--- config.mk ---
export PLATFORM = ihp-sg13g2
export DESIGN_NAME = up_down_counter
export DESIGN_NICKNAME = d
export VERILOG_FILES = /design/src/rtl/up_down_counter.sv
export SDC_FILE = /design/constraint.sdc
export NUM_CORES = 1
export LEC_CHECK = 0
export BUFFER_PORTS_ARGS = -buffer_cell sg13g2_buf_2
export CORE_AREA = 20 20 83 86
export DETAILED_ROUTE_END_ITERATION = 8
export DIE_AREA = 0 0 103 106
export MAX_ROUTING_LAYER = Metal4
export PLACE_DENSITY = 0.6
export SYNTH_ARGS = -nofsm -noshare
export SYNTH_HDL_FRONTEND = slang
export SYNTH_SLANG_ARGS = --single-unit
--- constraint.sdc ---
create_clock -name clk -period 1.1 [get_ports clk]
set_input_delay 0.055 -clock clk [delete_from_list [all_inputs] [get_ports clk]]
set_output_delay 0.055 -clock clk [all_outputs]
set_load 0.005 [all_outputs]
--- src/rtl/up_down_counter.sv ---
// up_down_counter
//
// Loadable up/down binary counter. It is a leaf datapath block that holds a
// single WIDTH-bit count register. Each rising clock edge applies one of four
// actions in strict priority: parallel load, increment, decrement, or hold.
// Arithmetic is unsigned and wraps modulo 2^WIDTH. There is no saturation and
// there are no flag outputs.
//
// Parameters:
//   WIDTH    - bit width of data_in / data_out (default 8)
//
// Ports:
//   clk      - in,  1     : single clock; all state updates on its rising edge
//   reset    - in,  1     : asynchronous active-low reset; low clears the count
//                           immediately and masks every clock edge
//   data_in  - in,  WIDTH : parallel load value, sampled only while load = 1
//   load     - in,  1     : synchronous load request; overrides enable/up_down
//   enable   - in,  1     : count enable
//   up_down  - in,  1     : count direction, 1 = increment, 0 = decrement
//   data_out - out, WIDTH : current count, driven straight from the register
//
// Handshake: none. Every input is sampled at each rising edge of clk. The
// effect of an edge is visible on data_out after that edge, before the next
// one.

module up_down_counter #(
  parameter int WIDTH = 8
) (
  input  logic             clk,
  input  logic             reset,
  input  logic [WIDTH-1:0] data_in,
  input  logic             load,
  input  logic             enable,
  input  logic             up_down,
  output logic [WIDTH-1:0] data_out
);

  logic [WIDTH-1:0] count;

  // Width-matched unit step. Using a sized constant keeps the add and the
  // subtract at WIDTH bits, so they wrap naturally.
  localparam logic [WIDTH-1:0] ONE = {{(WIDTH-1){1'b0}}, 1'b1};

  always_ff @(posedge clk or negedge reset) begin
    if (!reset) begin
      count <= '0;
    end else if (load) begin
      // A load overrides counting, so no extra +/-1 is applied.
      count <= data_in;
    end else if (enable) begin
      if (up_down) begin
        count <= count + ONE;
      end else begin
        count <= count - ONE;
      end
    end
  end

  // The output has no combinational path from any input.
  assign data_out = count;

endmodule

--- ihp-sg13g2_excerpts/config.mk ---
# Excerpt of ihp-sg13g2/config.mk
# A value set with ?= is a default, which the design's own settings replace.
export DONT_USE_CELLS += \
sg13g2_lgcp_1 \
sg13g2_sighold \
sg13g2_slgcp_1 \
sg13g2_dfrbp_2
export CORE_MARGIN ?= 17.5
export PLACE_DENSITY ?= 0.65
export MIN_ROUTING_LAYER    ?= Metal2
export MAX_ROUTING_LAYER    ?= Metal5
--- ihp-sg13g2_excerpts/tech.lef ---
# Excerpt of ihp-sg13g2/lef/sg13g2_tech.lef
LAYER Metal2
  TYPE ROUTING ;
  DIRECTION VERTICAL ;
  PITCH 0.48 ;
  WIDTH 0.20 ;
END Metal2
LAYER Metal3
  TYPE ROUTING ;
  DIRECTION HORIZONTAL ;
  PITCH 0.42 ;
  WIDTH 0.20 ;
END Metal3
LAYER Metal4
  TYPE ROUTING ;
  DIRECTION VERTICAL ;
  PITCH 0.48 ;
  WIDTH 0.20 ;
END Metal4
LAYER Metal5
  TYPE ROUTING ;
  DIRECTION HORIZONTAL ;
  PITCH 0.42 ;
  WIDTH 0.20 ;
END Metal5
# Excerpt of ihp-sg13g2/lef/sg13g2_stdcell.lef
SITE CoreSite
  CLASS CORE ;
  SIZE 0.48 BY 3.78 ;
END CoreSite
--- ihp-sg13g2_excerpts/setRC.tcl ---
# Excerpt of ihp-sg13g2/setRC.tcl
# Resistance in kohm and capacitance in pF, per um of wire. Final timing uses extracted values instead.
set_layer_rc -layer Metal2 -resistance 2.53519E-03 -capacitance 1.69121E-04
set_layer_rc -layer Metal3 -resistance 1.54329E-03 -capacitance 1.82832E-04
set_layer_rc -layer Metal4 -resistance 6.31424E-04 -capacitance 1.66454E-04
set_layer_rc -layer Metal5 -resistance 6.84051E-04 -capacitance 8.57431E-05
set_wire_rc -signal -resistance 2.07259E-03 -capacitance 1.73072E-04
set_wire_rc -clock -resistance 2.48603E-03 -capacitance 1.44812E-04
--- ihp-sg13g2_excerpts/cells.lib ---
/* Excerpt of the cell library that the flow read, with its values unchanged. It holds, for a
   selection of cell families, the type with the most total area after synthesis of run 1. Some
   cells of the worst setup path after layout of run 1 are included. Delay tables are given for some
   arcs of that path, cut to the rows and columns near its slews and loads. Of an arc's conditions,
   only those that set its delay on the path are kept. Everything else is left out. */
/* ihp-sg13g2/lib/sg13g2_stdcell_typ_1p20V_25C.lib */
library (sg13g2_stdcell_typ_1p20V_25C) {
  delay_model : table_lookup;
  capacitive_load_unit (1,pf);
  leakage_power_unit : "1pW";
  time_unit : "1ns";
  voltage_unit : "1V";
  nom_temperature : 25;
  nom_voltage : 1.2;
  operating_conditions (sg13g2_stdcell_typ_1p20V_25C) {
    process : 1;
    temperature : 25;
    voltage : 1.2;
  }
  lu_table_template (TIMING_DELAY_7x7ds1) {
    variable_1 : input_net_transition;
    variable_2 : total_output_net_capacitance;
  }
  cell (sg13g2_a22oi_1) {
    area : 10.8486;
    cell_leakage_power : 138.865;
    pin (Y) {
      direction : "output";
      function : "!((A1*A2)+(B1*B2))";
      timing () {
        related_pin : "B2";
        timing_sense : negative_unate;
        timing_type : combinational;
        when : "(A1 * !A2)";
        cell_fall (TIMING_DELAY_7x7ds1) {
          index_1 ("0.0966, 0.174");
          index_2 ("0.001, 0.0234");
          values ( \
            "0.0598503, 0.170419", \
            "0.0741788, 0.206527" \
          );
        }
      }
    }
    pin (A1) {
      direction : "input";
      capacitance : 0.00310361;
      rise_capacitance : 0.00308057;
      fall_capacitance : 0.00312665;
    }
    pin (A2) {
      direction : "input";
      capacitance : 0.00309569;
      rise_capacitance : 0.00314706;
      fall_capacitance : 0.00304433;
    }
    pin (B1) {
      direction : "input";
      capacitance : 0.00303787;
      rise_capacitance : 0.00317505;
      fall_capacitance : 0.0029007;
    }
    pin (B2) {
      direction : "input";
      capacitance : 0.00301539;
      rise_capacitance : 0.00307879;
      fall_capacitance : 0.002952;
    }
  }
  cell (sg13g2_buf_8) {
    area : 23.5872;
    cell_leakage_power : 692.69;
    pin (X) {
      direction : "output";
      function : "A";
    }
    pin (A) {
      direction : "input";
      capacitance : 0.00856578;
      rise_capacitance : 0.00870885;
      fall_capacitance : 0.00842272;
    }
  }
  cell (sg13g2_dfrbpq_1) {
    area : 48.9888;
    cell_leakage_power : 510.516;
    pin (Q) {
      direction : "output";
      function : "IQ";
      timing () {
        related_pin : "CLK";
        timing_sense : non_unate;
        timing_type : rising_edge;
        cell_fall (TIMING_DELAY_7x7ds1) {
          index_1 ("0.0186, 0.0966, 0.174");
          index_2 ("0.0234, 0.039");
          values ( \
            "0.209118, 0.243731", \
            "0.246853, 0.281603", \
            "0.272107, 0.306819" \
          );
        }
      }
    }
    pin (CLK) {
      direction : "input";
      capacitance : 0.00276968;
      rise_capacitance : 0.00296935;
      fall_capacitance : 0.00253673;
    }
    pin (D) {
      direction : "input";
      capacitance : 0.00141962;
      rise_capacitance : 0.00140953;
      fall_capacitance : 0.00142972;
    }
    pin (RESET_B) {
      direction : "input";
      capacitance : 0.00508666;
      rise_capacitance : 0.00509659;
      fall_capacitance : 0.00507838;
    }
    ff (IQ,IQN) {
      clear : "RESET_B'";
      clocked_on : "CLK";
      next_state : "D";
    }
  }
  cell (sg13g2_nand2_1) {
    area : 7.2576;
    cell_leakage_power : 81.2456;
    pin (Y) {
      direction : "output";
      function : "!(A*B)";
    }
    pin (A) {
      direction : "input";
      capacitance : 0.00288593;
      rise_capacitance : 0.00292764;
      fall_capacitance : 0.00284422;
    }
    pin (B) {
      direction : "input";
      capacitance : 0.00297812;
      rise_capacitance : 0.00309603;
      fall_capacitance : 0.0028602;
    }
  }
  cell (sg13g2_nand4_1) {
    area : 10.8864;
    pin (Y) {
      direction : "output";
      function : "!(A*B*C*D)";
      timing () {
        related_pin : "B";
        timing_sense : negative_unate;
        timing_type : combinational;
        cell_rise (TIMING_DELAY_7x7ds1) {
          index_1 ("0.0186, 0.0966");
          index_2 ("0.001, 0.0234, 0.039");
          values ( \
            "0.0312434, 0.0946567, 0.137975", \
            "0.059887, 0.138172, 0.182566" \
          );
        }
      }
    }
    pin (A) {
      direction : "input";
      capacitance : 0.00287103;
      rise_capacitance : 0.00290247;
      fall_capacitance : 0.00283958;
    }
    pin (B) {
      direction : "input";
      capacitance : 0.00301034;
      rise_capacitance : 0.00310698;
      fall_capacitance : 0.00291369;
    }
    pin (C) {
      direction : "input";
      capacitance : 0.00302907;
      rise_capacitance : 0.00313842;
      fall_capacitance : 0.00291972;
    }
    pin (D) {
      direction : "input";
      capacitance : 0.00299934;
      rise_capacitance : 0.00312127;
      fall_capacitance : 0.00287742;
    }
  }
  cell (sg13g2_nor4_1) {
    area : 10.8864;
    pin (Y) {
      direction : "output";
      function : "!(A+B+C+D)";
      timing () {
        related_pin : "A";
        timing_sense : negative_unate;
        timing_type : combinational;
        cell_rise (TIMING_DELAY_7x7ds1) {
          index_1 ("0.0186, 0.0966");
          index_2 ("0.001, 0.0234");
          values ( \
            "0.11587, 0.382602", \
            "0.141161, 0.408673" \
          );
        }
      }
    }
    pin (A) {
      direction : "input";
      capacitance : 0.00298675;
      rise_capacitance : 0.0029524;
      fall_capacitance : 0.00302109;
    }
    pin (B) {
      direction : "input";
      capacitance : 0.003003;
      rise_capacitance : 0.00299387;
      fall_capacitance : 0.00301212;
    }
    pin (C) {
      direction : "input";
      capacitance : 0.00297233;
      rise_capacitance : 0.00298617;
      fall_capacitance : 0.00295848;
    }
    pin (D) {
      direction : "input";
      capacitance : 0.00283259;
      rise_capacitance : 0.00292446;
      fall_capacitance : 0.00274073;
    }
  }
  cell (sg13g2_o21ai_1) {
    area : 9.072;
    cell_leakage_power : 126.64;
    pin (Y) {
      direction : "output";
      function : "!((A1+A2)*B1)";
    }
    pin (A1) {
      direction : "input";
      capacitance : 0.00337155;
      rise_capacitance : 0.00346418;
      fall_capacitance : 0.00327892;
    }
    pin (A2) {
      direction : "input";
      capacitance : 0.0033406;
      rise_capacitance : 0.00352754;
      fall_capacitance : 0.00315366;
    }
    pin (B1) {
      direction : "input";
      capacitance : 0.00320963;
      rise_capacitance : 0.00329962;
      fall_capacitance : 0.00311964;
    }
  }
  cell (sg13g2_or4_1) {
    area : 14.5152;
    pin (X) {
      direction : "output";
      function : "(A+B+C+D)";
      timing () {
        related_pin : "D";
        timing_sense : positive_unate;
        timing_type : combinational;
        cell_fall (TIMING_DELAY_7x7ds1) {
          index_1 ("0.0186, 0.0966");
          index_2 ("0.001, 0.0234");
          values ( \
            "0.140717, 0.227439", \
            "0.166576, 0.253652" \
          );
        }
      }
    }
    pin (A) {
      direction : "input";
      capacitance : 0.00258785;
      rise_capacitance : 0.00260102;
      fall_capacitance : 0.00257468;
    }
    pin (B) {
      direction : "input";
      capacitance : 0.00249715;
      rise_capacitance : 0.00253225;
      fall_capacitance : 0.00246206;
    }
    pin (C) {
      direction : "input";
      capacitance : 0.00246439;
      rise_capacitance : 0.00251537;
      fall_capacitance : 0.00241342;
    }
    pin (D) {
      direction : "input";
      capacitance : 0.00238229;
      rise_capacitance : 0.00248657;
      fall_capacitance : 0.00227801;
    }
  }
}
# Cells and area after synthesis of run 1, for the excerpt's cell types
[synth_cells_by_type]
columns = ["cell", "n", "area_um2"]
rows = [
  ["dfrbpq_1", 8, 391.9],
  ["nand2_1", 10, 72.6],
  ["buf_8", 3, 70.8],
  ["o21ai_1", 7, 63.5],
  ["a22oi_1", 5, 54.2],
  ["or4_1", 3, 43.5],
  ["nor4_1", 3, 32.7],
  ["nand4_1", 2, 21.8],
  ["types not in the excerpt (17)", 33, 372.0],
  ["all cells", 74, 1122.9],
]

# Cell delays on the worst setup path of the routed design of run 1
# Extracted parasitics: loads include the wires, and delays are computed at the effective capacitance, not at the whole load.
[layout_launch]
path_kind = "flip-flop to flip-flop"
launch_clk_at_ns = 0.1496
[layout_path_arcs]
columns = ["cell", "pins", "edge_in_out", "wire_delay_in_ns", "input_transition_ns", "load_cap_pF", "cell_delay_ns"]
rows = [
  ["dfrbpq_1", "CLK -> Q", "rise -> fall", 0.0000, 0.0459, 0.0255, 0.2268],
  ["buf_2", "A -> X", "fall -> fall", 0.0003, 0.0840, 0.0338, 0.1360],
  ["nor4_1", "A -> Y", "fall -> rise", 0.0004, 0.0646, 0.0041, 0.1678],
  ["a22oi_1", "B2 -> Y", "rise -> fall", 0.0000, 0.1345, 0.0092, 0.1112],
  ["or4_1", "D -> X", "fall -> fall", 0.0001, 0.0937, 0.0034, 0.1750],
  ["nand4_1", "B -> Y", "fall -> rise", 0.0000, 0.0431, 0.0028, 0.0457],
]
[layout_capture]
arrival_time_ns = 1.0130
required_time_ns = 1.1386
path_slack_ns = 0.1256

==> results.cfg, run 1 <==
[cts]
htree_levels = 1
postCtsSetupBuffers = 0
path_clk_slew_ns = 0.05
tritoncts = done
clock-sinks = 8
clockBufferDepth = 2
ctsResizeCount = 0
cts_buffers = 3
root_buffer = buf_2
clk_latency_ns = 0.15
cts_hold_buf = 0

[layout]
final_cell_mix = 24 x buf_2, 10 x nand2_1, 8 x dfrbpq_1
syn_to_final_growth_pct = 16.48
final_common_cell = buf_2
largest_reg_flops = 8
num_antenna_cells = 0
instances_no_fill = 99
drive_gt1_share_pct = 28.28
fin_nets = 114

[floorplanning]
core_area_mm2 = 0.003774
dieArea_mm2 = 0.01092
die_height_um = 106
rows = 16
initial_core_util_pct = 29.76
ioPinCount = 21
taps = 0
die_w_um = 103

[critical_path]
worstSetupEndpointType = flip-flop
cp_slowest_cell = dfrbpq_1
cp.required_ns = 1.14
critPathLaunchType = flip-flop
crit_fanout = 7
cp_cell_sequence = buf_2 > nor4_1 > a22oi_1 > or4_1 > nand4_1
max_stage_delay_ns = 0.23
worstPathArrival_ns = 1.01
path_class = flip-flop to flip-flop

[sta]
hold_viol = 0
max_freq_mhz = 1026
layout_min_cycle_time_ns = 0.9744
setup_viol = 0
finalCritPeriodShare_pct = 88.58
timing.slew.headroom_pct = 93.27
fin_worst_skew_ns = 0.004377
drv_slew = 0
drv_fanout = 0
tns_ns = 0
grt_setup_unrepaired = no
worstMarginPinSlew_ns = 0.1687

[yosys]
synthCells = 74
muxShareOfSynthArea_pct = 1.616
syn_area_per_cell_um2 = 15.18
synth_comb_area_leader = simple AND/OR/NAND/NOR gates
synth-xor-area-share_pct = 6.463
synth_compound_area_share_pct = 12.10
synthSimpleGateAreaFrac_pct = 35.22
ys_ff_latch = 8
synth_cell_types = 25
synthesis.area_mm2 = 0.001123
syn-num-nets = 87
yosysSeqAreaShare_pct = 34.90
synth_warnings = 1

[global_route]
grt_pass1_wl_um = 3564
overflow = 0
antenna_found_initial = 0
grt_max_degree = 9
grt_pass1_vias = 568
grt_usage_pct = 4.291

[drt]
drt_iter0_markers = 11
drc_errors = 0
wl_um = 2371
via_per_inst = 6.091
wl_metal4_um = 77
vias = 603
metal2Wirelength_um = 1336
metal3_length_um = 957
wire_per_inst_um = 23.95
ant_nets = 0
drt_first_pass_iters = 4

[placement]
gp_congestion = 0.5922
dp_cells = 96
hpwl_um = 1884
portBuffers = 20

[min_path]
hp-class = primary input to flip-flop

[run_status]
status = completed

[power_and_ir_drop]
p_leak_nw = 159.1
p_per_area_mw_per_mm2 = 583.9
ir_drop_mv = 4.248

[flow_run]
cap_violations = 0
report_power, final:
group,switching (W),internal (W)
registers,0.0000347,0.000434
clock network,0.0000632,0.0000539
logic,0.0000828,0.0000951
path summary, 6_finish.rpt:
path	cells past startpoint	startpoint	slack, ns	endpoint
min in group asynchronous	1	reset	0.16	data_out[6]
hold / removal	3	data_in[1]	0.06	data_out[1]
setup reg to reg	5	data_out[0]	0.13	data_out[6]
setup / recovery	5	data_out[0]	0.13	data_out[6]
max in group asynchronous	1	reset	0.92	data_out[2]
hold reg to reg	2	data_out[7]	0.35	data_out[7]
worst max-delay path, delay by kind of cell, from the launching register on:
kind	cells	cell delay, ns
AND/OR/NAND/NOR	3	0.40
flip-flops	1	0.23
buffers and inverters	1	0.14
AO/OA/AOI/OAI	1	0.11
cell families (layout without fill, tap and decap cells):
logic type / after synthesis / after routing
DFF: 8 / 8
muxes: 1 / 1
AOI/OAI and AO/OA: 14 / 14
buffers and inverters: 8 / 33
xor gates and xnor gates: 5 / 5
and+or+nand+nor: 38 / 38
per-stage QoR:
stage	total power [W]	setup slack, ns	utilization [%]	cell area (um^2)	hold WS [ns]
after floorplan	0.0005860	0.2507	-	1123	0.1520
after global routing	0.0008074	0.03241	34.66	1308	0.05283
after detailed placement	0.0006531	0.1373	33.94	1281	0.2239
after CTS	0.0007743	0.1208	34.66	1308	0.05507
after global placement	0.0006512	0.1415	33.94	1281	0.2234
final	0.0007638	0.1256	34.66	1308	0.06146
per-layer routing:
metal	track usage, %	share of wire, %
Metal2	8.782	56
Metal3	4.147	40
Metal4	0	3.2
Metal5	-	0
Yosys cell counts:
cell type	number	area share [%]
xnor2_1	3	3.9
or4_1	3	3.9
nand2_1	10	6.5
xor2_1	2	2.6
nand2b_1	1	0.81
inv_1	3	1.5
nor2_1	3	1.9
nand3b_1	1	1.1
dfrbpq_1	8	35
a22oi_1	5	4.8
nand3_1	2	1.6
buf_1	1	0.65
a21oi_1	2	1.6
and4_2	2	2.9
o21ai_1	7	5.7
nor4_1	3	2.9
nor2b_1	2	1.6
and3_1	2	2.3
nor4_2	1	1.9
nand4_1	2	1.9
buf_4	1	1.3
nor3_1	4	3.2
mux2_1	1	1.6
and4_1	2	2.6
buf_8	3	6.3
final cells by class:
| class | instances | area, um^2 |
|---|---|---|
| clock buffers | 3 | 27.22 |
| inverters | 3 | 16.33 |
| multi-input cells | 58 | 622.3 |
| repair buffers | 27 | 250.4 |
| fillers | 254 | 2466 |
| flip-flops and latches | 8 | 391.9 |
No activity file was read; power rests on OpenSTA's default activity.
==> run 2: changes to the inputs <==
--- a/config.mk
+++ b/config.mk
@@ -6,11 +6,13 @@
 export NUM_CORES = 1
 export LEC_CHECK = 0
 export BUFFER_PORTS_ARGS = -buffer_cell sg13g2_buf_2
+export CELL_PAD_IN_SITES_DETAIL_PLACEMENT = 1
+export CELL_PAD_IN_SITES_GLOBAL_PLACEMENT = 2
 export CORE_AREA = 20 20 83 86
 export DETAILED_ROUTE_END_ITERATION = 8
 export DIE_AREA = 0 0 103 106
 export MAX_ROUTING_LAYER = Metal4
-export PLACE_DENSITY = 0.6
+export PLACE_DENSITY = 0.83
 export SYNTH_ARGS = -nofsm -noshare
 export SYNTH_HDL_FRONTEND = slang
 export SYNTH_SLANG_ARGS = --single-unit
==> run 2 against run 1 <==
Sequential power up 0.9%. Worst setup slack worse by 0.031 ns. Sequential share of layout area is 0.38 points higher. Non-clock buffer count is the same. Clock power about the same. Fmax fell by 3.1%.
==> results.cfg, run 2 (synthesis results as in run 1) <==
[run_status]
status = completed

[sta]
timing.slew.headroom_pct = 92.85
grt_setup_unrepaired = no
worstMarginPinSlew_ns = 0.1794
fin_worst_skew_ns = 0.003328
drv_fanout = 0
setup_viol = 0
tns_ns = 0
finalCritPeriodShare_pct = 91.41
drv_slew = 0
max_freq_mhz = 994.6
layout_min_cycle_time_ns = 1.005
hold_viol = 0

[power_and_ir_drop]
p_leak_nw = 149.0
p_per_area_mw_per_mm2 = 587.6
p_total_w = 0.0007591
ir_drop_mv = 3.284

[global_route]
antenna_found_initial = 0
overflow = 0
grt_pass1_vias = 643
grt_max_degree = 9
grt_pass1_wl_um = 4017
grt_usage_pct = 4.751

[drt]
drt_first_pass_iters = 4
metal3_length_um = 1123
wire_per_inst_um = 26.00
wl_metal4_um = 0
ant_nets = 0
drc_errors = 0
vias = 609
wl_um = 2574
metal2Wirelength_um = 1451
drt_iter0_markers = 34
via_per_inst = 6.152

[floorplanning]
rows = 16
taps = 0
initial_core_util_pct = 29.76
core_area_mm2 = 0.003774
dieArea_mm2 = 0.01092
die_w_um = 103
ioPinCount = 21
die_height_um = 106

[cts]
postCtsSetupBuffers = 0
ctsResizeCount = 0
clock-sinks = 8
root_buffer = buf_2
cts_buffers = 3
cts_hold_buf = 0
htree_levels = 1
clockBufferDepth = 2
tritoncts = done
clk_latency_ns = 0.15
path_clk_slew_ns = 0.05

[critical_path]
cp_slowest_cell = dfrbpq_1
cp_cell_sequence = buf_1 > and3_1 > a22oi_1 > or4_1 > nand4_1
crit_fanout = 8
path_buf_inv = 1
cpLargestDelayFamily = simple AND/OR/NAND/NOR gates
critPathLaunchType = flip-flop
worstPathArrival_ns = 1.04
worstSetupEndpointType = flip-flop
cp.required_ns = 1.13
max_stage_delay_ns = 0.28
path_class = flip-flop to flip-flop

[min_path]
hp-class = primary input to flip-flop

[layout]
nFillCells = 293
drive_gt1_share_pct = 27.27
syn_to_final_growth_pct = 15.02
largest_reg_flops = 8
final_common_cell = buf_2
multi_input_area_um2 = 622.3
num_antenna_cells = 0
final_cell_mix = 24 x buf_2, 10 x nand2_1, 8 x dfrbpq_1
seq_area_um2 = 391.9
fin_nets = 114

[placement]
hpwl_um = 2118
gp_congestion = 0.6026
portBuffers = 20

[flow_run]
cap_violations = 0
-- run 2: changes by cell type in the layout (fill, tap and decap cells not counted) --
cell	delta
buf_8	-1
buf_1	+1
-- run 2: worst reg2reg max path: cells and delay by family, from the launching register on --
kind	cells	stage delay, ns
flops	1	0.28
compound gates	1	0.10
buf+inv	1	0.13
simple gates	3	0.38
-- run 2: per-layer routing --
| metal | global-route usage [%] | part of all wire [%] | vias to the layer above |
|---|---|---|---|
| Metal5 | - | 0 | - |
| Metal4 | 0 | 0 | 0 |
| Metal3 | 5.135 | 44 | 0 |
| Metal2 | 8.966 | 56 | 282 |
| Metal1 | - | - | 327 |
-- run 2: final timing paths --
path	start	end	slack, ns	cells past startpoint
setup / recovery	data_out[1]	data_out[5]	0.09	5
hold / removal	data_in[0]	data_out[0]	0.07	3
setup reg to reg	data_out[1]	data_out[5]	0.09	5
hold reg to reg	data_out[7]	data_out[7]	0.36	2
max in group asynchronous	reset	data_out[1]	0.91	1
min in group asynchronous	reset	data_out[6]	0.17	1
-- run 2: area by class of cell --
cell class,instances,share of cell area (%)
multi-input cells,58,48.17
flip-flops and latches,8,30.34
repair buffers,27,18.12
clock buffers,3,2.107
inverters,3,1.264
-- run 2: where the power goes --
group	total, W	internal [W]	switching (W)
Sequential	0.000473	0.000434	0.0000396
Clock	0.000120	0.0000541	0.0000657
Combinational	0.000166	0.0000865	0.0000794
Total	0.000759	0.000574	0.000185
-- run 2: stage by stage --
stage / std cells / setup WS [ns] / area [um^2] / hold slack [ns] / utilization, %
2_1_floorplan: 74 / 0.2507 / 1123 / 0.1520 / -
4_1_cts: 99 / 0.09458 / 1292 / 0.06259 / 34.23
6_report: 99 / 0.09454 / 1292 / 0.06596 / 34.23
3_3_place_gp: 96 / 0.1570 / 1265 / 0.2203 / 33.51
5_1_grt: 99 / 0.02551 / 1292 / 0.05790 / 34.23
3_5_place_dp: 96 / 0.1159 / 1265 / 0.2256 / 33.51
==> run 3: changes to the inputs <==
--- a/config.mk
+++ b/config.mk
@@ -5,14 +5,14 @@
 export SDC_FILE = /design/constraint.sdc
 export NUM_CORES = 1
 export LEC_CHECK = 0
-export BUFFER_PORTS_ARGS = -buffer_cell sg13g2_buf_2
 export CELL_PAD_IN_SITES_DETAIL_PLACEMENT = 1
 export CELL_PAD_IN_SITES_GLOBAL_PLACEMENT = 2
 export CORE_AREA = 20 20 83 86
 export DETAILED_ROUTE_END_ITERATION = 8
 export DIE_AREA = 0 0 103 106
+export DONT_BUFFER_PORTS = 1
 export MAX_ROUTING_LAYER = Metal4
-export PLACE_DENSITY = 0.83
+export PLACE_DENSITY = 0.73
 export SYNTH_ARGS = -nofsm -noshare
 export SYNTH_HDL_FRONTEND = slang
 export SYNTH_SLANG_ARGS = --single-unit
==> run 3 against run 2 <==
Worst setup slack improved by 0.047 ns. Global-route usage grew 0.55 points. Critical path depth unchanged. Power fell by 3.5%. Flip-flop and latch count unchanged. Via count decreased by 8.0%. Core utilization decreased by 3.0 points. Sequential power about the same. Sequential share of layout area rose by 3.0 points. Largest cell class unchanged.
==> results.cfg, run 3 (synthesis results as in run 1) <==
[drt]
drc_errors = 0
wl_um = 2704
wire_per_inst_um = 32.98
via_per_inst = 6.829
ant_nets = 0
drt_iter0_markers = 39
vias = 560
drt_first_pass_iters = 4

[cts]
clk_latency_ns = 0.16
htree_levels = 1
clockBufferDepth = 2
clock-sinks = 8
root_buffer = buf_2
postCtsSetupBuffers = 0
tritoncts = done
path_clk_slew_ns = 0.05
cts_buffers = 3

[floorplanning]
ioPinCount = 21
initial_core_util_pct = 29.76
die_w_um = 103
core_area_mm2 = 0.003774
die_height_um = 106
dieArea_mm2 = 0.01092
rows = 16
taps = 0

[layout]
largest_reg_flops = 8
final_cell_mix = 10 x nand2_1, 7 x o21ai_1, 7 x dfrbpq_1
nFillCells = 292
syn_to_final_growth_pct = 5.008
instances_no_fill = 82
num_antenna_cells = 0
fin_nets = 97
final_common_cell = nand2_1
drive_gt1_share_pct = 9.756

[critical_path]
worstPathArrival_ns = 1.00
crit_fanout = 8
worstSetupEndpointType = flip-flop
cp.required_ns = 1.15
reg2reg_slack_ns = 0.14
critPathLaunchType = flip-flop
path_class = flip-flop to flip-flop

[sta]
drv_fanout = 0
layout_min_cycle_time_ns = 0.9589
fin_worst_skew_ns = 0.0007697
drv_slew = 0
finalHoldWorstSlack_ns = 0.005940
tns_ns = 0
setup_viol = 0
hold_viol = 0
max_freq_mhz = 1043
timing.slew.headroom_pct = 89.76
finalCritPeriodShare_pct = 87.17
grt_setup_unrepaired = no
worstMarginPinSlew_ns = 0.2568

[power_and_ir_drop]
p_per_area_mw_per_mm2 = 621.0
ir_drop_mv = 5.534
p_leak_nw = 156.7
p_total_w = 0.0007323

[global_route]
grt_usage_pct = 5.306
grt_max_degree = 17
grt_pass1_wl_um = 4212
grt_pass1_vias = 590
antenna_found_initial = 0
overflow = 0

[placement]
gp_congestion = 0.5885
hpwl_um = 1927
dp_cells = 74
portBuffers = 0

[run_status]
status = completed

[flow_run]
cap_violations = 0

[min_path]
hp-class = primary input to flip-flop
run 3: changes by cell type in the layout (fill, tap and decap cells not counted), sizes merged:
| cell | delta |
|---|---|
| buf | -22 |
| dlygate4sd3 | +5 |
run 3: metal layers:
metal | track usage (%) | vias to the layer above | wire length (um)
Metal1 | - | 297 | -
Metal2 | 11.82 | 256 | 1646
Metal3 | 4.444 | 7 | 995
Metal4 | 0 | 0 | 61
Metal5 | - | - | 0
run 3: stage by stage:
| step | worst slack, ns | util, % | instance area [um^2] |
|---|---|---|---|
| 6_report | 0.1411 | 31.25 | 1179 |
| 5_1_grt | 0.04236 | 31.25 | 1179 |
| 4_1_cts | 0.06918 | 31.20 | 1178 |
| 3_5_place_dp | 0.08367 | 28.32 | 1069 |
| 3_3_place_gp | 0.1252 | 28.32 | 1069 |
| 2_1_floorplan | 0.2507 | - | 1123 |
run 3: layout make-up:
class	instances	area, um^2	area share [%]
Clock buffer	3	27.22	2.308
Sequential cell	8	393.7	33.38
Inverter	3	16.33	1.385
Timing Repair Buffer	10	119.8	10.15
Multi-Input combinational cell	58	622.3	52.77
run 3: critical path: stages (launching register included):
cell and delay [ns]:
dfrbpq_2 0.25, buf_1 0.11, and3_1 0.16, a22oi_1 0.10, or4_1 0.18, nand4_1 0.05
run 3: path summary, 6_finish.rpt:
check	from	end	depth (start not counted)
worst max-delay path	data_out[1]	data_out[6]	5
worst min-delay path	load	data_out[0]	2
worst max register to register	data_out[1]	data_out[6]	5
worst min register to register	data_out[7]	data_out[7]	2
max in group asynchronous	reset	data_out[2]	1
min in group asynchronous	reset	data_out[7]	1
run 3: what timing repair did:
item / CTS / global route
resized for setup: 0 / 1
hold endpoints to repair: 11 / 0
hold buffers: 5 / 0
endpoints found under the setup margin: 0 / 1
run 3: power by group:
group          total, W  switching [W]  internal, W
registers      0.000476      0.0000412     0.000435
logic          0.000130      0.0000632    0.0000669
clock network  0.000126      0.0000719    0.0000542
total          0.000732       0.000176     0.000556
